--- src/rtl/tune_controller.sv ---
// tune_controller: frame sequencer for the pitch-shift path.
// Captures FRAME_LEN samples, starts the shifter and waits for its Done
// rising edge (bounded by TIMEOUT cycles), then plays FRAME_LEN samples out.
// Abort returns to IDLE from any busy state without a FrameDone pulse.
module tune_controller #(
  parameter int unsigned FRAME_LEN = 256,
  parameter int unsigned TIMEOUT   = 1024,
  parameter int unsigned SHIFT_W   = 4
) (
  input  logic               Clk,
  input  logic               Reset,
  input  logic               Go,
  input  logic               Abort,
  input  logic [SHIFT_W-1:0] Semitones,
  input  logic               SampleValid,
  input  logic               PlayReady,
  input  logic               ShiftDone,
  output logic               ShiftStart,
  output logic [SHIFT_W-1:0] ShiftAmount,
  output logic               CaptureEn,
  output logic               PlayEn,
  output logic               Busy,
  output logic               FrameDone,
  output logic               Error,
  output logic [1:0]         Phase
);

  typedef enum logic [1:0] {
    ST_IDLE    = 2'd0,
    ST_CAPTURE = 2'd1,
    ST_SHIFT   = 2'd2,
    ST_PLAY    = 2'd3
  } state_t;

  // Terminal counts, compared against the 16-bit counters.
  localparam logic [15:0] LAST_SAMPLE = 16'(FRAME_LEN - 1);
  localparam logic [15:0] LAST_WAIT   = 16'(TIMEOUT - 1);

  state_t               state_q, state_d;
  logic [15:0]          cnt_q, cnt_d;
  logic [15:0]          tmo_q, tmo_d;
  logic                 done_dly_q;
  logic                 start_q, start_d;
  logic                 frame_done_q, frame_done_d;
  logic                 error_q, error_d;
  logic [SHIFT_W-1:0]   amount_q, amount_d;
  logic                 done_edge_s;
  logic                 edge_valid_s;

  // Next-state and registered-output computation for the frame sequencer.
  always_comb begin
    // A Done edge in the ShiftStart cycle belongs to a previous operation.
    done_edge_s  = ShiftDone & ~done_dly_q;
    edge_valid_s = done_edge_s & ~start_q;

    state_d      = state_q;
    cnt_d        = cnt_q;
    tmo_d        = tmo_q;
    start_d      = 1'b0;
    frame_done_d = 1'b0;
    error_d      = error_q;
    amount_d     = amount_q;

    case (state_q)
      ST_IDLE: begin
        if (Go && !Abort) begin
          amount_d = Semitones;
          error_d  = 1'b0;
          state_d  = ST_CAPTURE;
          cnt_d    = 16'd0;
          tmo_d    = 16'd0;
        end else begin
          state_d = ST_IDLE;
        end
      end

      ST_CAPTURE: begin
        if (Abort) begin
          state_d = ST_IDLE;
          cnt_d   = 16'd0;
          tmo_d   = 16'd0;
        end else if (SampleValid) begin
          if (cnt_q == LAST_SAMPLE) begin
            state_d = ST_SHIFT;
            cnt_d   = 16'd0;
            tmo_d   = 16'd0;
            start_d = 1'b1;
          end else begin
            cnt_d = cnt_q + 16'd1;
          end
        end else begin
          state_d = ST_CAPTURE;
        end
      end

      ST_SHIFT: begin
        if (Abort) begin
          state_d = ST_IDLE;
          cnt_d   = 16'd0;
          tmo_d   = 16'd0;
        end else if (edge_valid_s) begin
          state_d = ST_PLAY;
          cnt_d   = 16'd0;
          tmo_d   = 16'd0;
        end else if (tmo_q == LAST_WAIT) begin
          state_d = ST_IDLE;
          error_d = 1'b1;
          cnt_d   = 16'd0;
          tmo_d   = 16'd0;
        end else begin
          tmo_d = tmo_q + 16'd1;
        end
      end

      ST_PLAY: begin
        if (Abort) begin
          state_d = ST_IDLE;
          cnt_d   = 16'd0;
          tmo_d   = 16'd0;
        end else if (PlayReady) begin
          if (cnt_q == LAST_SAMPLE) begin
            state_d      = ST_IDLE;
            frame_done_d = 1'b1;
            cnt_d        = 16'd0;
            tmo_d        = 16'd0;
          end else begin
            cnt_d = cnt_q + 16'd1;
          end
        end else begin
          state_d = ST_PLAY;
        end
      end

      default: begin
        state_d = ST_IDLE;
        cnt_d   = 16'd0;
        tmo_d   = 16'd0;
      end
    endcase
  end

  // State, counters, Done delay and registered pulse/flag outputs.
  always_ff @(posedge Clk or posedge Reset) begin
    if (Reset) begin
      state_q      <= ST_IDLE;
      cnt_q        <= 16'd0;
      tmo_q        <= 16'd0;
      done_dly_q   <= 1'b0;
      start_q      <= 1'b0;
      frame_done_q <= 1'b0;
      error_q      <= 1'b0;
      amount_q     <= '0;
    end else begin
      state_q      <= state_d;
      cnt_q        <= cnt_d;
      tmo_q        <= tmo_d;
      done_dly_q   <= ShiftDone;
      start_q      <= start_d;
      frame_done_q <= frame_done_d;
      error_q      <= error_d;
      amount_q     <= amount_d;
    end
  end

  // Status outputs decode directly from the registered state.
  assign Phase       = state_q;
  assign CaptureEn   = (state_q == ST_CAPTURE);
  assign PlayEn      = (state_q == ST_PLAY);
  assign Busy        = (state_q != ST_IDLE);
  assign ShiftStart  = start_q;
  assign FrameDone   = frame_done_q;
  assign Error       = error_q;
  assign ShiftAmount = amount_q;

endmodule
--- config.mk ---
export PLATFORM = ihp-sg13g2
export DESIGN_NAME = tune_controller
export DESIGN_NICKNAME = d
export VERILOG_FILES = /design/src/rtl/tune_controller.sv
export SDC_FILE = /design/constraint.sdc
export NUM_CORES = 1
export LEC_CHECK = 0
export BUFFER_PORTS_ARGS = -buffer_cell sg13g2_buf_4
export CAP_MARGIN = 20
export CORE_MARGIN = 18
export CORE_UTILIZATION = 45
export DETAILED_ROUTE_END_ITERATION = 16
export SLEW_MARGIN = 25
export SYNTH_ARGS = -nofsm -noshare
export SYNTH_HDL_FRONTEND = slang
export SYNTH_SLANG_ARGS = --single-unit
export TNS_END_PERCENT = 100
--- constraint.sdc ---
create_clock -name Clk -period 2.4 [get_ports Clk]
set_clock_uncertainty 0.1 [all_clocks]
set_input_delay 0.36 -clock Clk [delete_from_list [all_inputs] [get_ports Clk]]
set_output_delay 0.36 -clock Clk [all_outputs]
set_load 0.005 [all_outputs]
After elaboration in Yosys (flattened, before gate mapping)
Index checks and enable logic that the tools add are counted.

storage, ports and cells
  bits in registers = 42
  input port bits = 11
  output and inout port bits = 12
  word-level logic and storage cells = 80

cells by class
  $add $sub $neg = 2
  equal/unequal tests = 14
  multiplexer cells = 42
  bitwise operators = 4
  reductions and logical operators = 10

operators with widths
  operator                                         number
  two-way mux 16 bit                               17
  case mux 16 bit (4 select lines)                 2
  adder 16 x 1 -> 16 bit, second input constant    2
  two-way mux 2 bit                                9
  == test 16 x 10 -> 1 bit, second input constant  1
  == test 16 x 8 -> 1 bit, second input constant   1
  two-way mux 1 bit                                12
  != test 2 bit, second input constant             4
  != test 4 x 3 -> 1 bit, second input constant    2
  case mux 2 bit (4 select lines)                  1
  != test 3 bit, second input constant             2
  AND reduction 3 bit                              2
  AND reduction 5 bit                              1
  == test 2 bit, second input constant             2
  != test 4 bit, second input constant             1
  AND reduction 4 bit                              1
  nonzero test 2 bit                               2
  AND 1 bit                                        2
  == test 2 x 1 -> 1 bit, second input constant    1
  zero test 2 bit                                  1
  NOT 1 bit                                        2
  case mux 1 bit (2 select lines)                  1
  AND reduction 2 bit                              1
  logical AND 1 bit                                1
  zero test 1 bit                                  1

Longest topological paths before layout
Gate-level depths: netlist (run 1).

  word-level depth = 6
  gate-level depth with buffers = 7
  gate-level depth less buffers = 5

Least setup slack after synthesis (run 1)
OpenSTA, ideal clock, no wires.

  kind = register -> register
  from = register cnt_q[1]
  to = register tmo_q[9]
  library setup time = 0.119 ns
  arrival time = 1.205 ns
  required time = 2.181 ns
  setup slack = 0.976 ns
  cell stages (with the launch flop) = 8
  path buffers = 2
  period minus slack after synthesis = 1.424 ns
  cell sequence = dfrbpq_1 -> nand4_1 -> or4_1 -> a221oi_1 -> buf_4 -> buf_8 -> o21ai_1 -> a21o_1

on the way
  longest elaborated chain between the ends = 5
  elaborated cells on any way between the ends = 7
  those cells by class = eq/ne (1); mux (6)

ends and longest elaborated chain
  what                                                 RTL line  source
  from (decl)                                          40        logic [15:0] cnt_q, cnt_d;
  from (signal assigned)                               155       cnt_q <= cnt_d;
  == test 16 x 8 -> 1 bit *                            83, 121
  two-way mux 16 bit *                                 --
  two-way mux 16 bit (on tied branches) (2 in series)  --
  case mux 16 bit (4 select lines) *                   --
  to (signal assigned)                                 156       tmo_q <= tmo_d;
  to (decl)                                            41        logic [15:0] tmo_q, tmo_d;

Mark *: on every way between the ends. The rest lies on a longest branch, timed or not. The select of a mux whose other input is x is not followed.
A chain may end at the register's enable or synchronous reset.

Worst setup path in the final report (run 1)
  from = register cnt_q[0]
  to = register tmo_q[8]

Same word-level chain as after synthesis.

==> metrics.txt, run 1 <==
busiest metal layer after global routing=Metal2; initial antenna violation count=0; f_max=563.1 MHz; placeable core region=0.009208 mm2; leak pwr=296.2 nW; number of hold-repair buffers added at the cts stage=0; final period demand of the worst path=1776 ps; Avg WL per Cell=23.43 um; fin nets=328; GR Metal3 Demand/Resource=10.53%; die width=133.9 um; maximum number of pins on one net before global-route repair=9; clock network latency to the later pin of the worst-skew pair=230 ps; global routing Metal2 resource utilization=14.81%; global router's overall resource usage=6.216%; via count=2086; number of routed nets with antenna violations=0; clock tree from TritonCTS=built; vertical die dimension=133.9 um; total negative setup slack=0 ps; Congestion Overflow GR=0; total clock buffers created by CTS=9; boundary pin count=23; clock-pin slew on the worst setup and hold paths=50 ps; via count of the first global-routing pass=2141; via density per instance=6.498; DRC violations left=0; Distinct cells, synth=28; Port Buffers=22; Critical Path RT=2410 ps; cell type with the highest aggregate area in the netlist=sg13g2_dfrbpq_1; commonest cells after routing, fill and taps aside=sg13g2_dfrbpq_1 (42), sg13g2_inv_1 (37), sg13g2_buf_4 (31); gpl congestion=0.4428; Mapped Avg Cell Area=15.57 um2; number of fillers in the final layout=527; Root Driver=sg13g2_buf_4; slew of the pin with the lowest slew margin=356.4 ps; level count of the clock H-tree=3; smallest hold slack=124.7 ps; DRC violation total after the first TritonRoute iteration=131; syn nets=288; proportion of synthesized chip area in sequential cells=47.71%; arrival time of data at the critical path endpoint=1780 ps; first-pass GRT wire length=12610 um; half-perimeter wire length after detailed placement=5637 um; type of the worst setup path=register to register; Critical Path End Type=register; die area=0.01793 mm2; number of setup buffers added after CTS=0; type of element launching the critical path=register; Metal4 Use GR=0%; initial cell density of the core=46.84%; max-fanout violation count=0; unrepaired setup endpoints after global routing=no; max capacitance violation total=0; number of clock sinks=42; share of cells above drive strength 1=9.969%; Yosys warnings=1; maximum net fanout on the critical path=7; flip-flop and latch count after synthesis=42; post-cts gate resize count=0; Area Overhead vs Synth=11.70%; number of optimization iterations in the first detailed-route pass=4; area fraction of the dominant cell type after synthesis=47.71%; cells taking the most area after synthesis=sg13g2_dfrbpq_1 (48%), sg13g2_o21ai_1 (5.3%), sg13g2_inv_1 (3.9%), sg13g2_mux2_1 (3.8%), sg13g2_a21o_1 (3.5%); HP Class=primary input to register; setup-violating endpoint count in the final report=0; Synth Cell Area=0.004313 mm2; standard-cell row count=25; launch point of the worst reg-to-reg path=cnt_q[0]$_DFFE_PP0P_; period utilisation layout=74.00%; antenna diode count=0; Power per Cell Area=286.3 mW/mm2; worst hold start=ShiftDone; Final Max Slew Viols=0; result of the run=completed; source of the critical timing path=cnt_q[0]$_DFFE_PP0P_; Total Power Consumption=0.001379 W; largest vdd supply drop=0.001806 V; Well-Tap Cells=0; post-synthesis cell count=277; Routed WL=7520 um; most common cell after layout, fill and taps aside=sg13g2_dfrbpq_1; maximum number of buffers from clock root to sink=2; slew margin rel.=85.79%; final count of hold timing violations=0
[path summary, 6_finish.rpt]
kind	to	slack (ps)	cells past startpoint
max	tmo_q[8]$_DFFE_PP0P_	620	6
min	done_dly_q$_DFF_PP0_	120	1
max reg2reg	tmo_q[8]$_DFFE_PP0P_	620	6
min reg2reg	Error$_DFFE_PP0P_	190	2
max in group asynchronous	ShiftAmount[0]$_DFFE_PP0P_	1300	4
min in group asynchronous	ShiftStart$_DFF_PP0_	350	2
[area by class of cell]
type / instances / area [um2] / share of cell area (%)
multi-input cells: 193 / 1978 / 41.05
inverters: 31 / 168.7 / 3.503
flip-flops and latches: 42 / 2058 / 42.71
clock buffers: 9 / 130.6 / 2.712
repair buffers: 40 / 450.0 / 9.341
clock inverters: 6 / 32.66 / 0.6780
[cells in the mapped netlist]
| library cell | n |
|---|---|
| sg13g2_or4_1 | 6 |
| sg13g2_mux2_1 | 9 |
| sg13g2_nor4_1 | 8 |
| sg13g2_a21o_1 | 12 |
| sg13g2_dfrbpq_1 | 42 |
| sg13g2_and3_1 | 5 |
| sg13g2_nor2b_1 | 3 |
| sg13g2_nand3b_1 | 4 |
| sg13g2_a221oi_1 | 7 |
| sg13g2_a22oi_1 | 8 |
| sg13g2_or2_1 | 6 |
| sg13g2_nand4_1 | 10 |
| sg13g2_nor3_2 | 1 |
| sg13g2_nand3_1 | 16 |
| sg13g2_buf_2 | 3 |
| sg13g2_inv_1 | 31 |
| sg13g2_buf_8 | 1 |
| sg13g2_o21ai_1 | 25 |
| sg13g2_nand2_1 | 18 |
| sg13g2_nor2_1 | 18 |
| sg13g2_and4_1 | 1 |
| sg13g2_and2_1 | 6 |
| sg13g2_nand2b_1 | 4 |
| sg13g2_buf_4 | 1 |
| sg13g2_or3_1 | 1 |
| sg13g2_nor3_1 | 12 |
| sg13g2_buf_1 | 6 |
| sg13g2_a21oi_1 | 13 |
[report_power, final]
group	total (W)	internal, W	switching, W
registers	0.000980	0.000968	0.0000118
clock network	0.000306	0.000145	0.000161
logic	0.0000936	0.0000447	0.0000489
[logic make-up (layout without fill, tap and decap cells)]
logic type             count (synthesis)  count (layout)  synth area share [%]
AO/OA/AOI/OAI                         65              65                 15.90
buffers and inverters                 42              86                 6.437
flip-flops                            42              42                 47.71
multiplexers                           9               9                 3.787
AND/OR/NAND/NOR                      119             119                 26.17
[state kept, by name, indices dropped and copies added (netlist names)]
register	cells
ShiftAmount	4
tmo_q	16
cnt_q	16
done_dly_q	1
Phase	2
ShiftStart	1
FrameDone	1
Error	1
[routing by layer]
| layer | wire [um] | vias to the layer above |
|---|---|---|
| Metal5 | 0 | - |
| Metal4 | 91 | 0 |
| Metal3 | 3780 | 27 |
| Metal2 | 3648 | 955 |
| Metal1 | - | 1104 |
[through the flow]
stage,util (%),worst slack [ps],std cells,cell area [um2]
2_1_floorplan,-,976.1,277,4313
3_3_place_gp,50.54,696.7,306,4654
3_5_place_dp,50.54,640.5,306,4654
4_1_cts,52.32,618.6,321,4817
5_1_grt,52.32,438.7,321,4817
6_report,52.32,624.0,321,4817
[critical path: stages, from the launching register on]
cell	delay, ps
sg13g2_dfrbpq_1	250
sg13g2_nand4_1	270
sg13g2_or4_1	280
sg13g2_a221oi_1	320
sg13g2_buf_1	230
sg13g2_o21ai_1	70
sg13g2_mux2_1	120
Power figures use the tool's default switching activity.
==> run 2: changes to the inputs <==
--- a/config.mk
+++ b/config.mk
@@ -10,6 +10,7 @@
 export CORE_MARGIN = 18
 export CORE_UTILIZATION = 45
 export DETAILED_ROUTE_END_ITERATION = 16
+export PLACE_DENSITY = 0.67
 export SLEW_MARGIN = 25
 export SYNTH_ARGS = -nofsm -noshare
 export SYNTH_HDL_FRONTEND = slang
==> constraint.sdc (replaced) <==
create_clock -name Clk -period 1.5 [get_ports Clk]
set_clock_uncertainty 0.1 [all_clocks]
set_input_delay 0.225 -clock Clk [delete_from_list [all_inputs] [get_ports Clk]]
set_output_delay 0.225 -clock Clk [all_outputs]
set_load 0.005 [all_outputs]
==> run 2 against run 1 <==
- maximum frequency up 25%
- global-route usage up 0.30 points
- setup slack worse by 550 ps
- clock power up 62%
- register-to-register slack worse by 550 ps
- sequential share of layout area down 2.2 points
- largest power group unchanged
- design area up 5.4%
==> metrics.txt, run 2 (synthesized netlist as in run 1, its figures left out) <==
largest vdd supply drop=0.004883 V (+170%); slew of the pin with the lowest slew margin=280.0 ps (-76.45 ps); Critical Path End Type=register; GR Metal3 Demand/Resource=10.81% (+0.28 points); Root Driver=sg13g2_buf_4; half-perimeter wire length after detailed placement=6018 um (+6.7%); DRC violation total after the first TritonRoute iteration=153 (+17%); share of cells above drive strength 1=10.92% (+0.95 points); HP Class=primary input to register; antenna diode count=0 (unchanged); gpl congestion=0.4449 (+0.47%); Total Power Consumption=0.002233 W (+62%); first-pass GRT wire length=13200 um (+4.7%); final period demand of the worst path=1424 ps (-351.9 ps); clock-pin slew on the worst setup and hold paths=40 ps (about the same); period utilisation layout=94.95% (+21 points); type of element launching the critical path=register; type of the worst setup path=register to register; clock tree from TritonCTS=built; Congestion Overflow GR=0 (unchanged); global routing Metal2 resource utilization=15.82% (+1.0 points); Well-Tap Cells=0 (unchanged); maximum net fanout on the critical path=7 (unchanged); arrival time of data at the critical path endpoint=1440 ps (-340 ps); initial antenna violation count=0 (unchanged); Critical Path RT=1510 ps (-900 ps); final count of hold timing violations=0 (unchanged); level count of the clock H-tree=3 (unchanged); total clock buffers created by CTS=9 (unchanged); Final Max Slew Viols=0 (unchanged); fin nets=355 (+8.2%); Metal4 Use GR=0% (unchanged); Port Buffers=22 (unchanged); most common cell after layout, fill and taps aside=sg13g2_dfrbpq_1; DRC violations left=0 (unchanged); max capacitance violation total=0 (unchanged); maximum number of buffers from clock root to sink=2 (unchanged); placeable core region=0.009208 mm2 (unchanged); f_max=702.2 MHz (+25%); Avg WL per Cell=22.80 um (-2.7%); via count=2183 (+4.7%); setup-violating endpoint count in the final report=0 (unchanged); die width=133.9 um (unchanged); result of the run=completed; number of optimization iterations in the first detailed-route pass=4 (unchanged); busiest metal layer after global routing=Metal2; Power per Cell Area=439.9 mW/mm2 (+54%); standard-cell row count=25 (unchanged); smallest hold slack=52.65 ps (-72.04 ps); unrepaired setup endpoints after global routing=yes; die area=0.01793 mm2 (unchanged); global router's overall resource usage=6.513% (+0.30 points); slack of the critical path=75.82 ps (-548.1 ps); maximum number of pins on one net before global-route repair=9 (unchanged); slew margin rel.=88.83% (+3.0 points); via count of the first global-routing pass=2226 (+4.0%); Routed WL=7936 um (+5.5%); clock network latency to the later pin of the worst-skew pair=230 ps (about the same); Area Overhead vs Synth=17.71%; vertical die dimension=133.9 um (unchanged); number of clock sinks=42 (unchanged); leak pwr=281.7 nW (-4.9%); commonest cells after routing, fill and taps aside=sg13g2_dfrbpq_1 (42), sg13g2_buf_1 (40), sg13g2_inv_1 (37); number of routed nets with antenna violations=0 (unchanged); worst slack after detailed placement=46.66 ps (-593.8 ps); post-route non-filler standard cell count=348 (+8.4%); max-fanout violation count=0 (unchanged); via density per instance=6.273 (-3.5%); initial cell density of the core=46.84% (unchanged); boundary pin count=23 (unchanged); number of placed instances with taps included=331 (+8.2%)
run 2: metrics by stage:
step                util [%]  cell area (um2)  TNS (ps)
finish                 55.13             5077         0
global route           55.13             5077    -2.483
CTS                    54.84             5049         0
detailed placement     52.89             4870         0
global placement       52.89             4870         0
floorplan                  -             4313         0
run 2: final cells by class:
type | count | area, um2
sequential | 42 | 2058
inverter | 31 | 168.7
clock buffer | 9 | 130.6
timing repair buffer | 67 | 691.3
multi-input combinational | 193 | 1996
clock inverter | 6 | 32.66
fill | 512 | 4131
run 2: critical path, cell delays in order (launching register included):
cell and delay, ps:
sg13g2_dfrbpq_1 190, sg13g2_or4_1 240, sg13g2_or4_1 220, sg13g2_a221oi_1 150, sg13g2_buf_2 140, sg13g2_buf_8 90, sg13g2_o21ai_1 50, sg13g2_a21o_1 130
run 2: path summary, 6_finish.rpt:
check	startpoint	endpoint	slack, ps	depth (start not counted)
setup / recovery	cnt_q[15]$_DFFE_PP0P_	tmo_q[10]$_DFFE_PP0P_	80	7
hold / removal	Abort	Phase[0]$_DFFE_PP0P_	50	2
setup reg to reg	cnt_q[15]$_DFFE_PP0P_	tmo_q[10]$_DFFE_PP0P_	80	7
hold reg to reg	Error$_DFFE_PP0P_	Error$_DFFE_PP0P_	200	2
max in group asynchronous	Reset	cnt_q[15]$_DFFE_PP0P_	730	3
min in group asynchronous	Reset	tmo_q[7]$_DFFE_PP0P_	270	2
run 2: where the power goes:
part | total (W) | internal, W | switching, W
Clock | 0.000496 | 0.000232 | 0.000263
Sequential | 0.00156 | 0.00155 | 0.0000112
Combinational | 0.000178 | 0.0000878 | 0.0000902
run 2: what timing repair did:
item / 4_1_cts / 5_1_grt
endpoints found under the setup margin: 0 / 16
endpoints found under the hold margin: 1 / 0
resized for setup: 0 / 3
setup buffers: 0 / 1
hold buffers: 1 / 0
run 2: routing by layer:
metal / vias to the layer above / wire, um
Metal1: 1163 / -
Metal2: 986 / 3941
Metal3: 34 / 3857
Metal4: 0 / 137
Metal5: - / 0
==> run 3: changes to the inputs <==
==> constraint.sdc (replaced) <==
create_clock -name Clk -period 1.5 [get_ports Clk]
set_clock_uncertainty 0.1 [all_clocks]
set_input_delay 0.075 -clock Clk [delete_from_list [all_inputs] [get_ports Clk]]
set_output_delay 0.075 -clock Clk [all_outputs]
set_load 0.005 [all_outputs]
==> run 3 against run 2 <==
- setup slack improved by 12 ps
- die area unchanged
- first-iteration DRC count increased by 21%
- cell count increased by 1.1%
- hold slack improved by 67 ps
- register-to-register slack about the same
- sequential cell count unchanged
- count of clock-buffer cells in the layout unchanged
- sequential power about the same
- critical path type unchanged
- critical endpoint is now tmo_q[1]$_DFFE_PP0P_
- largest cell class unchanged
- largest power group unchanged
- highest routed layer is now Metal5
==> metrics.txt, run 3 (synthesized netlist as in run 1, its figures left out) <==
unrepaired setup endpoints after global routing=no; global router's overall resource usage=6.462% (-0.051 points); DRC violation total after the first TritonRoute iteration=185 (+21%); max-fanout violation count=0 (unchanged); slew margin rel.=88.74% (-0.093 points); fin nets=359 (+1.1%); final period demand of the worst path=1412 ps (-12.37 ps); via count of the first global-routing pass=2293 (+3.0%); slew of the pin with the lowest slew margin=282.3 ps (+2.335 ps); gpl congestion=0.4429 (-0.45%); number of placed instances with taps included=327 (-1.2%); Routed WL=8005 um (+0.87%); die area=0.01793 mm2 (unchanged); result of the run=completed; first-pass GRT wire length=13360 um (+1.2%); wire length on Metal4=94 um (-31%); DRC violations left=0 (unchanged); internal power of the cells=0.001879 W (+0.58%); reg-to-reg slack, setup=90 ps (about the same); area of all placed cells without fillers=0.005182 mm2 (+2.1%); final count of hold timing violations=0 (unchanged); Reg area=0.002058 mm2 (unchanged); number of routed nets with antenna violations=0 (unchanged); period utilisation layout=94.12% (-0.82 points); routed length on Metal2=3927 um (-0.36%); switching fraction of total power=16.52% (+0.20 points); via density per instance=6.349 (+1.2%); f_max=708.3 MHz (+0.88%); via count=2235 (+2.4%); Post-Place Cell Area=0.004850 mm2 (-0.41%); max capacitance violation total=0 (unchanged); Final Max Slew Viols=0 (unchanged); clock-pin slew on the worst setup and hold paths=50 ps (about the same); number of optimization iterations in the first detailed-route pass=4 (unchanged); net switching power figure=0.0003719 W (+2.1%); most common cell after layout, fill and taps aside=sg13g2_dfrbpq_1; maximum number of buffers from clock root to sink=2 (unchanged); clock network latency to the later pin of the worst-skew pair=220 ps (about the same); Critical Path End Type=register; commonest cells after routing, fill and taps aside=sg13g2_dfrbpq_1 (42), sg13g2_inv_1 (37), sg13g2_buf_1 (33); half-perimeter wire length after detailed placement=5847 um (-2.8%); clock tree from TritonCTS=built; maximum number of pins on one net before global-route repair=9 (unchanged); Critical Path RT=1520 ps (about the same); launch point of the worst reg-to-reg path=cnt_q[13]$_DFFE_PP0P_; vertical die dimension=133.9 um (unchanged); initial antenna violation count=0 (unchanged); part of the power in combinational logic=8.5% (+0.5 points); combined area of the multi-input logic cells=0.001989 mm2 (-0.36%); boundary pin count=23 (unchanged); setup-violating endpoint count in the final report=0 (unchanged); type of element launching the critical path=register; total clock buffers created by CTS=9 (unchanged); amount of wire on Metal3 after detailed routing=3957 um (+2.6%); Clk network pwr share=22.2% (about the same); post-route non-filler standard cell count=352 (+1.1%); share of cells above drive strength 1=11.36% (+0.44 points); total negative setup slack=0 ps (unchanged); HP Class=primary input to async pin; Power per Cell Area=434.5 mW/mm2 (-1.2%); antenna diode count=0 (unchanged); type of the worst setup path=register to register; level count of the clock H-tree=3 (unchanged); Well-Tap Cells=0 (unchanged); Area Overhead vs Synth=20.15%; Root Driver=sg13g2_buf_4; largest vdd supply drop=0.003766 V (-23%); worst reg-to-reg path cell count=7 (unchanged); Avg WL per Cell=22.74 um (-0.28%); Congestion Overflow GR=0 (unchanged); die width=133.9 um (unchanged); Sequential Power Share=69.3% (-0.5 points); Port Buffers=22 (unchanged); number of clock sinks=42 (unchanged); initial cell density of the core=46.84% (unchanged); placeable core region=0.009208 mm2 (unchanged); arrival time of data at the critical path endpoint=1430 ps (about the same); number of fillers in the final layout=508 (-0.78%); maximum net fanout on the critical path=8 (+1); standard-cell row count=25 (unchanged); leak pwr=277.9 nW (-1.3%); reg-to-reg critical path endpoint=tmo_q[1]$_DFFE_PP0P_
run 3: changes by cell type in the layout (fill, tap and decap cells not counted):
cell,delta
sg13g2_buf_1,-7
sg13g2_nor3_1,+1
sg13g2_nor3_2,-1
sg13g2_buf_2,+2
sg13g2_dlygate4sd3_1,+8
sg13g2_buf_4,+1
run 3: worst max path at each step:
stage | startpoint | endpoint | slack [ps] | depth (start not counted)
finish | cnt_q[13]$_DFFE_PP0P_ | tmo_q[1]$_DFFE_PP0P_ | 90 | 7
global route | cnt_q[13]$_DFFE_PP0P_ | tmo_q[7]$_DFFE_PP0P_ | 2 | 7
CTS | cnt_q[13]$_DFFE_PP0P_ | tmo_q[1]$_DFFE_PP0P_ | 40 | 7
detailed placement | cnt_q[13]$_DFFE_PP0P_ | tmo_q[1]$_DFFE_PP0P_ | 50 | 7
global placement | cnt_q[13]$_DFFE_PP0P_ | tmo_q[7]$_DFFE_PP0P_ | 70 | 7
floorplan | cnt_q[1]$_DFFE_PP0P_ | tmo_q[9]$_DFFE_PP0P_ | 80 | 7
run 3: cell type report:
| type | instances | share of cell area (%) |
|---|---|---|
| clock inverters | 6 | 0.6303 |
| clock buffers | 9 | 2.521 |
| inverters | 31 | 3.256 |
| flip-flops and latches | 42 | 39.71 |
| multi-input cells | 193 | 38.38 |
| repair buffers | 71 | 15.51 |
run 3: power by group through the flow:
| stage | registers (W) | logic, W | clock network, W |
|---|---|---|---|
| finish | 0.00156 | 0.000192 | 0.000500 |
| global route | 0.00156 | 0.000210 | 0.000560 |
| CTS | 0.00156 | 0.000191 | 0.000513 |
| detailed placement | 0.00158 | 0.000174 | 0 |
| global placement | 0.00158 | 0.000173 | 0 |
| floorplan | 0.00158 | 0.0000833 | 0 |
run 3: critical path: stages (launching register included):
cell and delay (ps):
sg13g2_dfrbpq_1 190, sg13g2_or4_1 240, sg13g2_or4_1 220, sg13g2_a221oi_1 150, sg13g2_buf_2 140, sg13g2_buf_8 90
sg13g2_o21ai_1 60, sg13g2_a21o_1 130
run 3: layer usage:
metal / vias up / global-route usage (%) / part of all wire (%)
Metal5: - / 0 / 0.32
Metal4: 2 / 0 / 1.2
Metal3: 29 / 10.87 / 49
Metal2: 1037 / 15.50 / 49
Metal1: 1167 / - / -
run 3: through the flow:
stage | power [W] | util (%) | setup slack (ps) | hold slack, ps
after floorplan | 0.001667 | - | 76.10 | 7.230
after global placement | 0.001752 | 52.67 | 73.27 | 71.41
after detailed placement | 0.001753 | 52.67 | 46.11 | 74.13
after CTS | 0.002263 | 56.04 | 42.75 | 131.3
after global routing | 0.002330 | 56.28 | 2.449 | 123.2
final | 0.002251 | 56.28 | 88.18 | 119.8
run 3: what timing repair did:
| item | 4_1_cts | 5_1_grt |
|---|---|---|
| hold buffers | 9 | 0 |
| endpoints found under the setup margin | 0 | 22 |
| setup buffers | 0 | 1 |
| resized for setup | 0 | 3 |
| endpoints found under the hold margin | 9 | 0 |
